## config.mk

```make
export PLATFORM = ihp-sg13g2
export DESIGN_NAME = spi_rr_sched
export DESIGN_NICKNAME = d
export VERILOG_FILES = /design/src/rtl/spi_rr_sched.sv
export SDC_FILE = /design/constraint.sdc
export NUM_CORES = 1
export LEC_CHECK = 0
export ABC_AREA = 1
export ABC_CLOCK_PERIOD_IN_PS = 3540
export BUFFER_PORTS_ARGS = -buffer_cell sg13g2_buf_2
export CAP_MARGIN = 20
export CORE_ASPECT_RATIO = 1.75
export CORE_MARGIN = 20
export CORE_UTILIZATION = 35
export DETAILED_ROUTE_END_ITERATION = 8
export GPL_TIMING_DRIVEN = 0
export PLACE_DENSITY = 0.6
export SKIP_LAST_GASP = 1
export SLEW_MARGIN = 15
export SYNTH_ARGS = -nofsm -noshare
export SYNTH_HDL_FRONTEND = slang
export SYNTH_SLANG_ARGS = --single-unit
```

## constraint.sdc

```tcl
create_clock -name clk -period 3.54 [get_ports clk]
set_clock_uncertainty 0.2 [all_clocks]
set_input_delay 0.708 -clock clk [delete_from_list [all_inputs] [get_ports clk]]
set_output_delay 0.708 -clock clk [all_outputs]
set_load 0.01 [all_outputs]
```

## src/rtl/spi_rr_sched.sv

```systemverilog
// Round-robin scheduler sharing one SPI read engine between N_REQ requesters.
// Each grant runs one engine transaction (select, start, wait for done or
// timeout), returns the captured word plus an error flag to the winner, then
// holds the bus idle for GAP_CYC cycles so chip-select stays high long enough.
module spi_rr_sched #(
    parameter int N_REQ       = 2,
    parameter int DATA_W      = 16,
    parameter int GAP_CYC     = 32,
    parameter int TIMEOUT_CYC = 1023
) (
    input  logic              clk,
    input  logic              rstn,
    input  logic [N_REQ-1:0]  req,
    output logic [N_REQ-1:0]  gnt,
    output logic [N_REQ-1:0]  rsp_valid,
    output logic [DATA_W-1:0] rsp_data,
    output logic              rsp_err,
    output logic [1:0]        eng_sel,
    output logic              eng_start,
    output logic              eng_abort,
    input  logic              eng_done,
    input  logic [DATA_W-1:0] eng_data
);

    localparam int TW = (TIMEOUT_CYC > 0) ? $clog2(TIMEOUT_CYC + 1) : 1;
    localparam int GW = (GAP_CYC > 1) ? $clog2(GAP_CYC) : 1;

    typedef enum logic [2:0] {IDLE, START, WAIT, RESP, GAP} state_t;

    state_t            state, state_nx;
    logic [1:0]        idx, idx_nx;
    logic [1:0]        rr_ptr, rr_ptr_nx;
    logic [TW-1:0]     tcnt, tcnt_nx;
    logic [GW-1:0]     gcnt, gcnt_nx;
    logic [N_REQ-1:0]  gnt_nx, rsp_valid_nx;
    logic [DATA_W-1:0] rsp_data_nx;
    logic              rsp_err_nx, eng_start_nx, eng_abort_nx;
    logic [1:0]        eng_sel_nx;
    logic              found;
    logic [1:0]        pick_idx;

    // First requester at or after the rr pointer, wrapping modulo N_REQ.
    always_comb begin
        found    = 1'b0;
        pick_idx = 2'd0;
        for (int i = 0; i < N_REQ; i++) begin
            if (!found && req[(int'(rr_ptr) + i) % N_REQ]) begin
                found    = 1'b1;
                pick_idx = 2'((int'(rr_ptr) + i) % N_REQ);
            end
        end
    end

    // Next-state and next-output logic; every output is registered below.
    always_comb begin
        state_nx     = state;
        idx_nx       = idx;
        rr_ptr_nx    = rr_ptr;
        tcnt_nx      = tcnt;
        gcnt_nx      = gcnt;
        gnt_nx       = gnt;
        rsp_valid_nx = '0;
        rsp_data_nx  = rsp_data;
        rsp_err_nx   = rsp_err;
        eng_sel_nx   = eng_sel;
        eng_start_nx = 1'b0;
        eng_abort_nx = 1'b0;
        case (state)
            IDLE: begin
                if (found) begin
                    state_nx     = START;
                    idx_nx       = pick_idx;
                    gnt_nx       = N_REQ'(1) << pick_idx;
                    eng_sel_nx   = pick_idx;
                    eng_start_nx = 1'b1;
                end
            end
            START: begin
                // eng_done here is a stale pulse from nowhere; not ours yet.
                state_nx = WAIT;
                tcnt_nx  = '0;
            end
            WAIT: begin
                if (eng_done) begin
                    // Done wins over a simultaneous timeout.
                    state_nx     = RESP;
                    rsp_data_nx  = eng_data;
                    rsp_err_nx   = 1'b0;
                    rsp_valid_nx = gnt;
                end else if (tcnt == TW'(TIMEOUT_CYC)) begin
                    state_nx     = RESP;
                    rsp_data_nx  = '0;
                    rsp_err_nx   = 1'b1;
                    rsp_valid_nx = gnt;
                    eng_abort_nx = 1'b1;
                end else begin
                    tcnt_nx = tcnt + 1'b1;
                end
            end
            RESP: begin
                state_nx  = GAP;
                gnt_nx    = '0;
                rr_ptr_nx = (idx == 2'(N_REQ - 1)) ? 2'd0 : idx + 2'd1;
                gcnt_nx   = GW'(GAP_CYC - 1);
            end
            GAP: begin
                if (gcnt == '0) state_nx = IDLE;
                else            gcnt_nx  = gcnt - 1'b1;
            end
            default: state_nx = IDLE;
        endcase
    end

    // State and registered outputs.
    always_ff @(posedge clk or negedge rstn) begin
        if (!rstn) begin
            state     <= IDLE;
            idx       <= '0;
            rr_ptr    <= '0;
            tcnt      <= '0;
            gcnt      <= '0;
            gnt       <= '0;
            rsp_valid <= '0;
            rsp_data  <= '0;
            rsp_err   <= 1'b0;
            eng_sel   <= '0;
            eng_start <= 1'b0;
            eng_abort <= 1'b0;
        end else begin
            state     <= state_nx;
            idx       <= idx_nx;
            rr_ptr    <= rr_ptr_nx;
            tcnt      <= tcnt_nx;
            gcnt      <= gcnt_nx;
            gnt       <= gnt_nx;
            rsp_valid <= rsp_valid_nx;
            rsp_data  <= rsp_data_nx;
            rsp_err   <= rsp_err_nx;
            eng_sel   <= eng_sel_nx;
            eng_start <= eng_start_nx;
            eng_abort <= eng_abort_nx;
        end
    end

endmodule

```

# ---- Yosys cells after proc, flatten, opt, wreduce, memory -nomap -nowiden
# Cells that the tools add are included.
dict set report classes {
  n_addsub 4
  magnitude_cmp 2
  n_eq_ne 12
  shifts 1
  muxes 34
  n_bitwise 1
  n_reduce_logical 14
}
# op count
set ops {}
lappend ops {{16-bit two-way mux} 2}
lappend ops {{10-bit two-way mux} 2}
lappend ops {{10-bit case mux with 2 select lines} 1}
lappend ops {{1-bit two-way mux} 16}
lappend ops {{3-bit case mux with 5 select lines} 1}
lappend ops {{3-bit two-way mux} 4}
lappend ops {{10-bit by 1-bit adder with 10-bit output, second input constant} 1}
lappend ops {{10-bit equality test, second input constant} 1}
lappend ops {{2-bit two-way mux} 5}
lappend ops {{2-bit inequality test, second input constant} 5}
lappend ops {{5-bit case mux with 2 select lines} 1}
lappend ops {{2-bit AND reduction} 4}
lappend ops {{2-bit nonzero test} 4}
lappend ops {{3-bit by 2-bit equality test with 1-bit output, second input constant} 2}
lappend ops {{3-bit AND reduction} 2}
lappend ops {{5-bit logical NOT} 1}
lappend ops {{5-bit two-way mux} 1}
lappend ops {{5-bit by 1-bit subtractor with 5-bit output, second input constant} 1}
lappend ops {{2-bit case mux with 2 select lines} 1}
lappend ops {{3-bit by 1-bit equality test with 1-bit output, second input constant} 1}
lappend ops {{3-bit equality test, second input constant} 1}
lappend ops {{3-bit logical NOT} 1}
lappend ops {{2-bit by 3-bit less-than comparator with 1-bit output, second input constant} 1}
lappend ops {{3-bit inequality test, second input constant} 1}
lappend ops {{other kinds (7)} 8}
dict set report word_totals {
  register_bits 44
  out_inout_bits 25
  wordCells 79
}

# ---- Logic depth before layout (Yosys ltp)
# Gate-level depths: netlist (run 1).
dict set report logic_depth {
  depth_word 10
  depth_mapped 11
  ltp_nobuf 11
}

# ---- Least setup slack after synthesis (run 1)
# OpenSTA, ideal clock, no wires.
dict set report synth_path {
  path_type {input to register}
  startpoint {input port eng_done}
  endpoint {register rsp_data[10]}
  setup_time_ns 0.121
  arrival_ns 1.402
  required_time_ns 3.219
  setup_slack_ns 1.816
  cell_stages 6
  cell_sequence {inv_1 nor2_1 inv_1 nand2_2 buf_8 o21ai_1}
}
dict set report synth_via {
  elab_chain_cells 2
  word_cells_on_any_way 3
  classes_between {mux (1); reduce/logical (2)}
}
# element line_no
set synth_rtl {}
lappend synth_rtl {{start: declaration} 21} ;# input logic eng_done,
lappend synth_rtl {{2-bit nonzero test (no line)} --}
lappend synth_rtl {{2-bit AND reduction (no line)} --}
lappend synth_rtl {{end signal: assignment} 137} ;# rsp_data <= rsp_data_nx;
lappend synth_rtl {{end: declaration} 16} ;# output logic [DATA_W-1:0] rsp_data,
# Several ways; a longest one is shown, not always the timed one.
# A chain may end at the register's enable or synchronous reset.

# ---- Worst setup path after layout (run 1)
dict set report layout_path {
  startpoint {input port eng_done}
  endpoint {register rsp_data[6]}
}
# The elaborated chain is that of the path after synthesis.

==> impl_metrics.yaml, run 1 <==
cells_and_area:
  layout-drive-gt1-share: 0.195
  fin_util: 0.435
  final_cells: 308
  area_growth_pct: 19.0
  fin_area_um2: 4270
  antenna_cells: 0
  fin_nets: 326
status:
  status: "completed"
timing:
  drv_slew: 0
  min_period_over_period: 0.608
  rsz0062_at_grt: "false"
  drv_fanout: 0
  timing.final.hold_violations: 0
  worst_pin_slew_ps: 266
  fin_tns_setup_ps: 0
  finalSetupViolCount: 0
  max_slew_margin: 0.894
  fmax_ghz: 0.465
  period_minus_slack_ps: 2150
clock_network:
  htreeDepth: 3
  clkSlewWorstSetupHoldPaths_ps: 40
  clk_latency_ps: 230
  clock-sinks: 43
  cts_resized: 0
  ctsHoldBuffers: 0
  cts_max_path_buffers: 2
  cts_tree: "built"
  cts_setup_buffers: 0
  cts_buffers: 9
  ctsRootBufferMaster: "buf_4"
critical_path:
  crit_buf_inv: 8
  crit_slowest_cell: "buf_1"
  crit_chain: "buf_2 > inv_1 > nor2_1 > buf_1 > inv_1 > buf_1 > nand2_2 > buf_1 > buf_8 > buf_1 > o21ai_1"
  cp_common_cell: "buf_1"
  start_kind: "input port"
  arrival_ps: 2050
  cp.required_ps: 3440
  critPathTopFamily: "buffers and inverters"
  critPathMaxStageDelay_ps: 200
  path_max_fanout: 8
  criticalPathCategory: "input port to flop"
  crit_path_end_kind: "flop"
floorplanning:
  rows: 34
  die_area_um2: 20300
  die_w_um: 117
  num_tap_cells: 0
  io_pins: 46
  core-area_um2: 9810
  initial_core_util: 0.366
  die_h_um: 174
synth:
  netlist_instances: 233
  synth-compound-area-share: 0.0819
  synthDistinctLibCells: 19
  synth_area_leader_cell: "dfrbpq_1"
  syn_area_um2: 3590
  syn_avg_cell_area_um2: 15.4
  synth_comb_area_leader: "simple AND/OR/NAND/NOR gates"
  synth.area.top_cells: "dfrbpq_1 59%, nand2_1 9.7%, o21ai_1 6.8%"
  ys_seq_area_frac: 0.587
  yosysWarnings: 1
  synth_nets: 254
  synth_xor_area_frac: 0
  synth-seq-cells: 43
  synth_mux_area_frac: 0
  synth_top_area_frac: 0.587
  synth_simple_gate_area_frac: 0.242
route:
  wl_metal4_um: 213
  vias: 1688
  drt-metal2-wl_mm: 4.20
  wl_mm: 6.96
  ant_nets: 0
  dr.pass1.iters: 4
  routed_via_density: 5.48
  drc: 0
  post_drt_wl_per_cell_um: 22.6
  metal3_length_mm: 2.54
  dr.first_iter.drc_count: 95
pwr:
  p_sw_frac: 0.260
  powerDensity_nw_per_um2: 355
  p_leak_uw: 0.362
  p_int_uw: 1120
  pwr-share-seq: 0.603
  ir_worst_vdd_v: 0.00362
  combPwrFrac: 0.261
  p_switching_uw: 393
  clockPowerShare: 0.136
place:
  hpwl_mm: 5.47
  gp_congestion: 0.490
  portBuffers: 44
  place_area_um2: 4110
  placedCellCount: 294
global_routing:
  gr-usage-all-layers: 0.0498
  grt_pass1_wl_mm: 11.1
  antenna_found_initial: 0
  grt_max_degree: 9
  grt_pass1_vias: 1736
  grt-ovfl-total: 0
job:
  maxCapViolations: 0
min_path:
  hold_class: "flop to flop"
==> cells by family after synthesis <==
logic type / count (synthesis)
other cells: 1
buf+inv: 51
flops: 43
compound gates: 32
simple gates: 106
==> synth_stat cells <==
cell type and instances:
buf_2 2, nor3_2 2, nand3_1 6, nor4_1 1, inv_1 43, buf_1 5
nor2_1 23, nor2b_1 4, dfrbpq_1 43, nand2_2 2, a21oi_1 3, nor3_1 10
nand2_1 48, nand4_1 9, a22oi_1 2, o21ai_1 27, nand2b_1 1, tielo 1
buf_8 1
==> cells in the final DEF, fill, tap and decap left out, types with 9 or more instances in the layout <==
cell,instances
inv_1,48
nor2_1,23
nor3_1,10
buf_1,22
buf_2,46
nand2_1,48
o21ai_1,27
dfrbpq_1,43
buf_4,9
nand4_1,9
==> power groups by stage <==
stage,Sequential [uW],Clock (uW),Combinational [uW]
after floorplan,936,0,203
final,912,206,396
after global placement,919,0,378
after CTS,915,212,405
after detailed placement,923,0,402
after global routing,926,232,445
==> final cells by class <==
class,instances,area [um2]
plain buffers,8,78.0
fillers,617,5540
clock buffers,9,131
multi-input cells,138,1160
inverters,43,234
repair buffers,61,523
clock inverters,5,27.2
flip-flops and latches,43,2110
tie cells,1,7.26
==> registers in the layout, indices dropped and copies added (netlist names) <==
| name | cells |
|---|---|
| rr_ptr | 1 |
| rsp_data | 16 |
| eng_start | 1 |
| tcnt | 10 |
| eng_abort | 1 |
| gcnt | 5 |
| idx | 1 |
| gnt | 2 |
| state | 3 |
| rsp_err | 1 |
| rsp_valid | 2 |
==> final timing paths <==
| kind | start | to | slack (ps) | depth (start not counted) |
|---|---|---|---|---|
| worst min-delay path | rr_ptr[0] | rr_ptr[0] | 90 | 2 |
| worst max register to register | tcnt[0] | rsp_data[6] | 1480 | 10 |
| max in group asynchronous | rstn | gcnt[4] | 1960 | 4 |
| min in group asynchronous | rstn | tcnt[2] | 630 | 2 |
| worst max-delay path | eng_done | rsp_data[6] | 1390 | 11 |
| worst min register to register | rr_ptr[0] | rr_ptr[0] | 90 | 2 |
==> metal layers <==
| metal | GRT usage | up-vias | share of wire |
|---|---|---|---|
| Metal4 | 0 | 2 | 0.031 |
| Metal3 | 0.0653 | 36 | 0.37 |
| Metal5 | 0 | - | 0.0010 |
| Metal1 | - | 915 | - |
| Metal2 | 0.144 | 735 | 0.60 |
==> worst reg2reg max path, delay by kind of cell, from the launching register on <==
kind                   cells  stage delay [ps]
AND/OR/NAND/NOR            6              900
buffers and inverters      3              510
AO/OA/AOI/OAI              1               90
flip-flops                 1              220
==> through the flow <==
stage          power [uW]  worst slack, ps  hold slack, ps
3_3_place_gp         1300             1380            77.4
3_5_place_dp         1320             1090            83.1
5_1_grt              1600             1250             115
6_report             1510             1390            91.2
4_1_cts              1530             1360            94.8
2_1_floorplan        1140             1820            65.7
No activity file was read; power rests on OpenSTA's default activity.
==> inputs of run 2 (changes only) <==
Settings changed: ABC_CLOCK_PERIOD_IN_PS 3540 to 2200.
Clock period 3.54 ns to 2.2 ns, I/O delays scaled along.
==> impl_metrics.yaml, run 2 (synthesized netlist as in run 1, its figures left out) <==
status:
  status: "completed"
floorplanning:
  initial_core_util: 0.366
  die_area_um2: 20300
  num_tap_cells: 0
  die_w_um: 117
  die_h_um: 174
  rows: 34
  core-area_um2: 9810
  io_pins: 46
timing:
  max_slew_margin: 0.898
  fin_tns_setup_ps: 0
  fmax_ghz: 0.499
  finalSetupViolCount: 0
  drv_slew: 0
  min_period_over_period: 0.911
  worst_pin_slew_ps: 255
  drv_fanout: 0
  period_minus_slack_ps: 2000
  rsz0062_at_grt: "false"
  timing.final.hold_violations: 0
clock_network:
  htreeDepth: 3
  clk_latency_ps: 230
  clkSlewWorstSetupHoldPaths_ps: 50
  clock-sinks: 43
  cts_tree: "built"
  cts_buffers: 9
  cts_max_path_buffers: 2
  ctsRootBufferMaster: "buf_4"
min_path:
  hold_class: "flop to flop"
  min_to: "rr_ptr[0]"
  min_from: "rr_ptr[0]"
  worst_hold_path.num_cells: 2
critical_path:
  reg2reg_from: "tcnt[0]"
  start_kind: "flop"
  arrival_ps: 1910
  criticalPathCategory: "flop to flop"
  r2r_cells: 11
  path_max_fanout: 8
  r2r_setup_slack_ps: 200
  r2r_end: "rsp_data[6]"
  cp.required_ps: 2100
  crit_path_end_kind: "flop"
cells_and_area:
  multi_input_area_um2: 1160
  max_flop_register: "rsp_data"
  layout-drive-gt1-share: 0.201
  largest_register_ffs: 16
  area_growth_pct: 19.4
  final_cells: 309
  seqCellArea_um2: 2110
  top_regs: "rsp_data: 16 flops, tcnt: 10 flops, gcnt: 5 flops"
  antenna_cells: 0
  fillers: 618
  fin_nets: 327
  final_cell_mix: "48 x inv_1, 48 x nand2_1, 47 x buf_2"
route:
  metal3_length_mm: 2.54
  post_drt_wl_per_cell_um: 22.5
  dr.pass1.iters: 4
  drc: 0
  dr.first_iter.drc_count: 87
  routed_via_density: 5.50
  drt-metal2-wl_mm: 4.20
  vias: 1698
  ant_nets: 0
  wl_mm: 6.96
  wl_metal4_um: 217
place:
  gp_congestion: 0.490
  hpwl_mm: 5.47
  portBuffers: 44
  placedCellCount: 294
pwr:
  ir_worst_vdd_v: 0.00583
  p_leak_uw: 0.361
  powerDensity_nw_per_um2: 569
global_routing:
  grt_max_degree: 9
  grt_pass1_vias: 1736
  antenna_found_initial: 0
  grt-ovfl-total: 0
  grt_pass1_wl_mm: 11.1
  gr-usage-all-layers: 0.0498
job:
  maxCapViolations: 0
==> run 2: cell types whose count changed in the layout (fill, tap and decap cells not counted), sizes merged <==
cell | before | now
buf | 78 | 79
==> run 2: critical path, cell delays in order (launching register included) <==
cell	delay [ps]
dfrbpq_1	220
nand2_2	80
nor3_2	150
nand4_1	160
buf_4	120
nor3_2	100
nand3_1	160
nand2_2	70
buf_1	200
buf_8	130
buf_1	180
o21ai_1	90
==> run 2: metrics by stage <==
stage | cell area, um2 | utilization | hold slack, ps | worst slack (ps) | power (uW)
floorplan | 3590 | - | 65.7 | 744 | 1830
global placement | 3990 | 0.407 | 77.4 | 307 | 2090
detailed placement | 4110 | 0.419 | 83.1 | 22.0 | 2130
CTS | 4270 | 0.435 | 94.8 | 121 | 2460
global route | 4290 | 0.437 | 115 | 41.4 | 2580
finish | 4290 | 0.437 | 91.4 | 196 | 2440
==> run 2: cell type report <==
| type | instances | share of cell area |
|---|---|---|
| timing repair buffer | 62 | 0.126 |
| clock buffer | 9 | 0.0305 |
| sequential | 43 | 0.492 |
| tie | 1 | 0.00169 |
| multi-input combinational | 138 | 0.271 |
| inverter | 43 | 0.0546 |
| buffer | 8 | 0.0182 |
| clock inverter | 5 | 0.00635 |
==> run 2: how the worst max path moves through the flow <==
stage                         from           end  slack (ps)  cells past startpoint
after floorplan           eng_done  rsp_data[10]         740                      6
after global placement    eng_done   rsp_data[5]         310                      7
after detailed placement  eng_done   rsp_data[6]          20                     11
after CTS                  tcnt[0]   rsp_data[6]         120                     10
after global routing      state[0]  rsp_data[10]          40                     11
final                      tcnt[0]   rsp_data[6]         200                     11
==> run 2: what timing repair did <==
item / CTS / global route
hold buffers: 0 / 0
gates resized for setup: 0 / 1
setup buffers: 0 / 1
setup endpoints to repair: 0 / 8
==> run 2: routing by layer <==
metal	vias to the layer above	share of wire	track usage
Metal5	-	0	0
Metal3	35	0.37	0.0653
Metal2	746	0.60	0.144
Metal1	917	-	-
Metal4	0	0.031	0
==> run 2: power by group <==
group / total [uW] / switching (uW) / internal [uW]
Clock: 331 / 174 / 157
Sequential: 1470 / 78.7 / 1390
Combinational: 639 / 381 / 258
